==> src/rtl/cmp_pkg.sv <==
// Shared compare codes and FSM state encoding for the serial word comparator.
package cmp_pkg;

  typedef logic [1:0] cmp_t;

  localparam cmp_t CMP_EQ = 2'b00;
  localparam cmp_t CMP_LT = 2'b01;
  localparam cmp_t CMP_GT = 2'b10;

  typedef enum logic [1:0] {
    IDLE = 2'd0,
    SCAN = 2'd1,
    DONE = 2'd2
  } state_t;

endpackage

==> src/rtl/cmp_bit_cell.sv <==
// One bit pair of an MSB-first magnitude compare; an earlier difference always wins.
module cmp_bit_cell
  import cmp_pkg::*;
(
  input  logic i_a,
  input  logic i_b,
  input  cmp_t i_prev,
  output cmp_t o_next
);

  always_comb begin
    o_next = i_prev;
    if (i_prev == CMP_EQ) begin
      if (i_a && !i_b)      o_next = CMP_GT;
      else if (!i_a && i_b) o_next = CMP_LT;
    end
  end

endmodule

==> src/rtl/serial_word_comparator.sv <==
// Bit-serial unsigned magnitude comparator with valid/ready on both sides.
module serial_word_comparator
  import cmp_pkg::*;
#(
  parameter int WIDTH      = 8,
  parameter bit EARLY_EXIT = 1'b1
) (
  input  logic                       clk,
  input  logic                       rst_n,
  input  logic                       in_valid,
  output logic                       in_ready,
  input  logic [WIDTH-1:0]           a,
  input  logic [WIDTH-1:0]           b,
  output logic                       out_valid,
  input  logic                       out_ready,
  output logic [1:0]                 result,
  output logic [$clog2(WIDTH+1)-1:0] bits_used
);

  localparam int CW = $clog2(WIDTH+1);

  state_t           r_state;
  logic [WIDTH-1:0] r_a_sr;
  logic [WIDTH-1:0] r_b_sr;
  cmp_t             r_acc;
  logic [CW-1:0]    r_cnt;
  cmp_t             w_cell;
  logic             w_last;

  cmp_bit_cell u_cell (
    .i_a    (r_a_sr[WIDTH-1]),
    .i_b    (r_b_sr[WIDTH-1]),
    .i_prev (r_acc),
    .o_next (w_cell)
  );

  // Last scan cycle: either all bits consumed or the answer is already settled.
  assign w_last = ((int'(r_cnt) + 1) == WIDTH) ||
                  (EARLY_EXIT && (w_cell != CMP_EQ));

  assign in_ready  = (r_state == IDLE);
  assign out_valid = (r_state == DONE);
  assign result    = r_acc;
  assign bits_used = r_cnt;

  always_ff @(posedge clk) begin
    if (!rst_n) begin
      r_state <= IDLE;
      r_a_sr  <= '0;
      r_b_sr  <= '0;
      r_acc   <= CMP_EQ;
      r_cnt   <= '0;
    end else begin
      unique case (r_state)
        IDLE: begin
          if (in_valid) begin
            r_a_sr  <= a;
            r_b_sr  <= b;
            r_acc   <= CMP_EQ;
            r_cnt   <= '0;
            r_state <= SCAN;
          end
        end
        SCAN: begin
          r_acc  <= w_cell;
          r_cnt  <= r_cnt + CW'(1);
          r_a_sr <= r_a_sr << 1;
          r_b_sr <= r_b_sr << 1;
          if (w_last) r_state <= DONE;
        end
        DONE: begin
          if (out_ready) r_state <= IDLE;
        end
        default: r_state <= IDLE;
      endcase
    end
  end

endmodule

==> config.mk <==
export PLATFORM = ihp-sg13g2
export DESIGN_NAME = serial_word_comparator
export DESIGN_NICKNAME = d
export VERILOG_FILES = /design/src/rtl/cmp_pkg.sv /design/src/rtl/cmp_bit_cell.sv /design/src/rtl/serial_word_comparator.sv
export SDC_FILE = /design/constraint.sdc
export NUM_CORES = 1
export LEC_CHECK = 0
export ABC_AREA = 1
export BUFFER_PORTS_ARGS = -buffer_cell sg13g2_buf_2
export CORE_AREA = 30 30 99 102
export DETAILED_ROUTE_END_ITERATION = 6
export DIE_AREA = 0 0 129 132
export HOLD_SLACK_MARGIN = 0.02
export PLACE_DENSITY_LB_ADDON = 0.05
export SLEW_MARGIN = 5
export SYNTH_ARGS = -nofsm -noshare
export SYNTH_HDL_FRONTEND = slang
export SYNTH_SLANG_ARGS = --single-unit
==> constraint.sdc <==
create_clock -name clk -period 0.8 [get_ports clk]
set_input_delay 0.12 -clock clk [delete_from_list [all_inputs] [get_ports clk]]
set_output_delay 0.12 -clock clk [all_outputs]
set_load 0.01 [all_outputs]
==> results.json, run 1 <==
{
  "place_congestion": 0.515,
  "rrSetupSlack_ns": -0.07,
  "numPortBuffers": 27,
  "synth.distinct_cells": 21,
  "synth.avg_cell_area_um2": 15.9,
  "outcome": "finished, violations left",
  "stdcell_count": 215,
  "endpoint_kind": "flop",
  "p_seq_frac": 0.619,
  "htree_levels": 2,
  "critPathBufInv": 1,
  "cp_max_fo": 4,
  "crit_family": "simple AND/OR/NAND/NOR gates",
  "netlist_area_mm2": 0.00221,
  "postRouteAntennaNets": 0,
  "finalMaxSlewViolations": 0,
  "track_usage": 0.0367,
  "routed_via_density": 5.14,
  "max_freq_mhz": 1140,
  "wl_metal3_mm": 1.84,
  "wl_per_cell_um": 21.2,
  "finalSetupViolCount": 22,
  "worstHoldStart": "rst_n",
  "postPlaceCellArea_mm2": 0.00275,
  "dieHeight_um": 132,
  "synth_seq_cells": 24,
  "cp_slowest_stage_delay_ns": 0.22,
  "fin_skew_ns": 0.00659,
  "max-clock-path-buffers": 2,
  "r2r_cells": 6,
  "ir_worst_vdd_mv": 5.77,
  "drv_fanout": 0,
  "drc": 0,
  "antenna_cells": 0,
  "post-place-ws_ns": -0.0619,
  "fin_crit_ns": 0.874,
  "yosysSeqAreaShare": 0.532,
  "hold_class": "input pin to flop",
  "clockPowerShare": 0.124,
  "tap-cell-count": 0,
  "area_delta_synth_final_pct": 36.3,
  "cts_buffers": 5,
  "slowest_stage": "dfrbpq_2",
  "drt_wl_total_mm": 4.56,
  "cts_root_buf": "buf_2",
  "violations": "setup timing",
  "fin_ws_ns": -0.0740,
  "r2r-end": "bits_used[2]",
  "seq_area_mm2": 0.00118,
  "arrival_ns": 0.95,
  "dr.first_iter.drc_count": 44,
  "crit_type": "flop to flop",
  "antenna_found_initial": 0,
  "fin_nets": 237,
  "die-area_mm2": 0.0170,
  "rsz0062_at_grt": "true",
  "switching_share": 0.222,
  "yosysWarnings": 1,
  "dp.final_hpwl_mm": 3.51,
  "dr_total_vias": 1105,
  "multiInputGateArea_um2": 898,
  "initial_core_util": 0.473,
  "hold_depth": 3,
  "min_to": "bits_used[3]",
  "wl_metal2_mm": 2.66,
  "dieWidth_um": 129,
  "max_cap_viol_count": 0,
  "drive_gt1_frac": 0.302,
  "cell_internal_pwr_mw": 2.37,
  "io_pins": 28,
  "min_period_over_period": 1.09,
  "clock_latency_ns": 0.21,
  "p_sw_uw": 675,
  "worst_slew_pin_slew_ns": 0.173,
  "holdBufCountCts": 0,
  "synth_cells": 139,
  "power_frac_comb": 0.257,
  "first_global_vias": 1118,
  "path_cells": "o21ai_1, buf_8, nor2_2, and2_2, nor2_1, nor3_1",
  "first_pass_iters": 4,
  "path_clk_slew_ns": 0.07,
  "start_kind": "flop",
  "slew_headroom": 0.931,
  "placed_cells": 202,
  "cts_tree": "built",
  "power_density_mw_per_mm2": 1010,
  "rows": 18,
  "final_area_mm2": 0.00301,
  "grt_max_degree": 9,
  "reg2reg_from": "r_state[0]",
  "crit_required_ns": 0.88,
  "n_fill_cell": 266,
  "grt_overflow_total": 0,
  "metal4_wirelength_um": 60,
  "leakage_nw": 118,
  "core_area_mm2": 0.00467,
  "grt_pass1_wl_mm": 6.82,
  "finalHoldViolations": 0,
  "numClockSinks": 24
}
worst max path at each step:
| stage | startpoint | depth (start not counted) | end |
|---|---|---|---|
| 2_1_floorplan | r_state[0] | 6 | r_a_sr[1] |
| 3_3_place_gp | r_state[0] | 6 | bits_used[2] |
| 3_5_place_dp | r_state[0] | 6 | r_a_sr[7] |
| 4_1_cts | r_state[0] | 5 | r_b_sr[0] |
| 5_1_grt | r_state[0] | 6 | bits_used[2] |
| 6_report | r_state[0] | 6 | bits_used[2] |
state kept, by name, summed over array words and instances, names as in the netlist:
register / cells
bits_used: 4
r_a_sr: 8
r_b_sr: 8
r_state: 2
result: 2
timing repair:
| action | CTS | global route |
|---|---|---|
| setup buffers | 6 | 2 |
| gates cloned | 0 | 0 |
| pin swaps | 6 | 12 |
| resized for setup | 11 | 15 |
| hold endpoints to repair | 0 | 0 |
| endpoints found under the setup margin | 26 | 26 |
tightest hold or removal path, cell delays in order:
cell and delay (ns):
buf_2 0.09, o21ai_1 0.05, a21oi_1 0.03
placed cells by master, fill, tap and decap left out, drive strengths merged, types with 4 or more instances in the layout:
cell type | synthesis | final
nor2b | 14 | 14
a21oi | 32 | 32
a22oi | 4 | 4
nor2 | 13 | 13
buf | 8 | 61
dfrbpq | 24 | 24
o21ai | 20 | 20
tiehi | 1 | 24
nand2 | 7 | 7
nor3 | 4 | 4
inv | 9 | 9
power by group through the flow:
stage          logic, mW  registers (mW)  clock network, mW
6_report           0.783            1.88              0.378
5_1_grt            0.848            1.89              0.437
4_1_cts            0.688            1.88              0.393
3_5_place_dp       0.611            1.91                  0
3_3_place_gp       0.598            1.91                  0
2_1_floorplan      0.396            1.90                  0
cells in the mapped netlist:
cell / count / area share
nor3_1: 4 / 0.016
nor2b_1: 14 / 0.058
a22oi_1: 4 / 0.020
buf_4: 3 / 0.020
tiehi: 1 / 0.0033
nand3_1: 1 / 0.0041
and2_1: 1 / 0.0041
dfrbpq_1: 24 / 0.53
buf_2: 2 / 0.0082
o21ai_1: 20 / 0.082
nand2_1: 6 / 0.020
nor2_1: 12 / 0.039
inv_8: 1 / 0.0082
nand2b_1: 1 / 0.0041
inv_1: 7 / 0.017
nand2_2: 1 / 0.0049
buf_8: 1 / 0.011
a21oi_1: 32 / 0.13
nor2_2: 1 / 0.0049
buf_1: 2 / 0.0066
inv_4: 1 / 0.0049
logic make-up (layout without fill, tap and decap cells):
family	Yosys count	count (layout)	share of synthesized area
compound gates	56	56	0.233
buf+inv	17	70	0.0756
flops	24	24	0.532
other cells	1	24	0.00329
simple gates	41	41	0.155
final cells by class:
type | instances | area share
tie | 24 | 0.0579
timing repair buffer | 56 | 0.213
clock buffer | 5 | 0.0151
inverter | 9 | 0.0229
multi-input combinational | 97 | 0.298
sequential | 24 | 0.392
through the flow:
step / setup TNS, ns / utilization / total power, mW / hold WS, ns
finish: -0.742 / 0.645 / 3.05 / 0.105
global route: -2.01 / 0.645 / 3.18 / 0.0753
CTS: -0.615 / 0.620 / 2.96 / 0.0930
detailed placement: -0.638 / 0.588 / 2.52 / 0.297
global placement: -0.121 / 0.588 / 2.51 / 0.293
floorplan: 0 / - / 2.30 / 0.243
layer usage:
metal	global-route usage	share of wire	vias to the layer above
Metal5	0	0	-
Metal2	0.0974	0.58	471
Metal4	0.000267	0.013	0
Metal1	-	-	622
Metal3	0.0534	0.40	12
No activity file was read; power rests on OpenSTA's default activity.
==> run 2: changes to the inputs <==
- CORE_AREA: 30 30 99 102 -> 30 30 97 100
- DIE_AREA: 0 0 129 132 -> 0 0 127 130
- SYNTH_HIERARCHICAL: not set -> 1
- clock period: 0.8 -> 0.95 ns (I/O delays scaled with it)
==> results.json, run 2 <==
{
  "antenna_cells": 0,
  "start_kind": "flop",
  "max_freq_mhz": 1120,
  "yosysSeqAreaShare": 0.512,
  "yosysWarnings": 4,
  "outcome": "completed",
  "ys_top_cells_by_area": "dfrbpq_1, a21oi_1, nor2b_1",
  "synth.avg_cell_area_um2": 15.6,
  "die-area_mm2": 0.0165,
  "drt_wl_total_mm": 4.52,
  "drv_fanout": 0,
  "max_cap_viol_count": 0,
  "grt_pass1_wl_mm": 6.83,
  "dr.first_iter.drc_count": 62,
  "final_common_cell": "buf_2",
  "cp_slowest_stage_delay_ns": 0.21,
  "final_area_mm2": 0.00289,
  "io_pins": 28,
  "slew_headroom": 0.934,
  "fin_skew_ns": 0.00351,
  "grt_max_degree": 9,
  "cp_max_fo": 8,
  "rsz0062_at_grt": "true",
  "place_congestion": 0.483,
  "wl_metal3_mm": 1.82,
  "power_density_mw_per_mm2": 852,
  "synth_cells": 147,
  "hold_class": "input pin to flop",
  "dp.final_hpwl_mm": 3.55,
  "min_period_over_period": 0.944,
  "core_area_mm2": 0.00454,
  "endpoint_kind": "flop",
  "cts_buffers": 5,
  "crit_type": "flop to flop",
  "metal4_wirelength_um": 108,
  "fin_crit_ns": 0.897,
  "utilization": 0.636,
  "first_pass_iters": 4,
  "synth_top_area_frac": 0.512,
  "max-clock-path-buffers": 2,
  "antenna_found_initial": 0,
  "path_cells": "buf_1, nand2_2, buf_4, buf_8, nor2b_1, a21oi_1, a21oi_2",
  "leakage_nw": 114,
  "ys.flop_type": "dfrbpq_1",
  "dr_total_vias": 1099,
  "top_layer_used": "Metal4",
  "netlist_area_mm2": 0.00230,
  "arrival_ns": 0.98,
  "crit_required_ns": 1.04,
  "synth.largest_area_cell": "dfrbpq_1",
  "drc": 0,
  "slowest_stage": "dfrbpq_2",
  "layout_common_cells": "buf_2, tiehi, a21oi_1, dfrbpq_1",
  "finalMaxSlewViolations": 0,
  "first_global_vias": 1092,
  "track_usage": 0.0372,
  "finalSetupViolCount": 0,
  "initial_core_util": 0.506,
  "wl_metal2_mm": 2.59,
  "ir_worst_vdd_mv": 7.47,
  "clock_latency_ns": 0.21,
  "htree_levels": 2,
  "postPlaceCellArea_mm2": 0.00276,
  "drive_gt1_frac": 0.278,
  "rows": 18,
  "fin_nets": 238,
  "cts_tree": "built",
  "path_clk_slew_ns": 0.07,
  "routed_via_density": 5.09,
  "numPortBuffers": 27,
  "worst_slew_pin_slew_ns": 0.164,
  "yosysMostFrequentCell": "dfrbpq_1",
  "finalHoldViolations": 0,
  "holdBufCountCts": 0,
  "dieWidth_um": 127,
  "synth_common_cells": "dfrbpq_1, a21oi_1, nor2b_1, o21ai_1, nand2_1",
  "grt_overflow_total": 0,
  "postRouteAntennaNets": 0,
  "wl_per_cell_um": 20.9,
  "tap-cell-count": 0,
  "cts_root_buf": "buf_2",
  "numClockSinks": 24,
  "synth.distinct_cells": 19,
  "n_fill_cell": 263,
  "dieHeight_um": 130,
  "area_delta_synth_final_pct": 25.8,
  "synth_seq_cells": 24
}
run 2: layout make-up:
cell class	count	area [µm²]	share of cell area
flip-flops and latches	24	1180	0.408
clock buffers	5	45.4	0.0157
inverters	11	72.6	0.0251
multi-input cells	103	960	0.332
tie cells	24	174	0.0603
repair buffers	49	457	0.158
run 2: path summary, 6_finish.rpt:
kind              start   endpoint  slack (ns)  depth (start not counted)
min                b[0]  r_b_sr[0]        0.12                          3
max          r_state[0]  r_a_sr[4]        0.05                          7
max reg2reg  r_state[0]  r_a_sr[4]        0.05                          7
min reg2reg   r_b_sr[0]  r_b_sr[0]        0.33                          2
run 2: metal layers:
layer,GRT usage,vias to the layer above
Metal2,0.0963,455
Metal3,0.0557,21
Metal4,0.000811,0
Metal5,0,-
Metal1,-,623
run 2: per-stage QoR:
step	setup WS, ns	cells	power [mW]	hold WS [ns]	setup TNS [ns]
after floorplan	0.103	170	1.96	0.250	0
after detailed placement	0.0454	205	2.12	0.301	0
after CTS	0.0207	210	2.43	0.103	0
final	0.0533	216	2.46	0.117	0
after global routing	-0.0274	216	2.57	0.101	-0.121
after global placement	0.0670	205	2.10	0.296	0
run 2: worst max-delay path, delay by kind of cell, from the launching register on:
family          cells  cell delay (ns)
simple gates        2             0.15
flops               1             0.21
compound gates      2             0.15
buf+inv             3             0.28
run 2: logic make-up after synthesis:
kind of cell,synth area share
compound gates,0.231
buf+inv,0.0719
flops,0.512
other cells,0.00316
simple gates,0.182
run 2: repair_timing:
item	CTS	global route
setup buffers	0	6
resized for setup	0	10
endpoints found under the setup margin	0	19
run 2: power by group:
group | switching [mW] | internal [mW]
logic | 0.294 | 0.260
clock network | 0.215 | 0.106
registers | 0.0498 | 1.54
total | 0.559 | 1.90
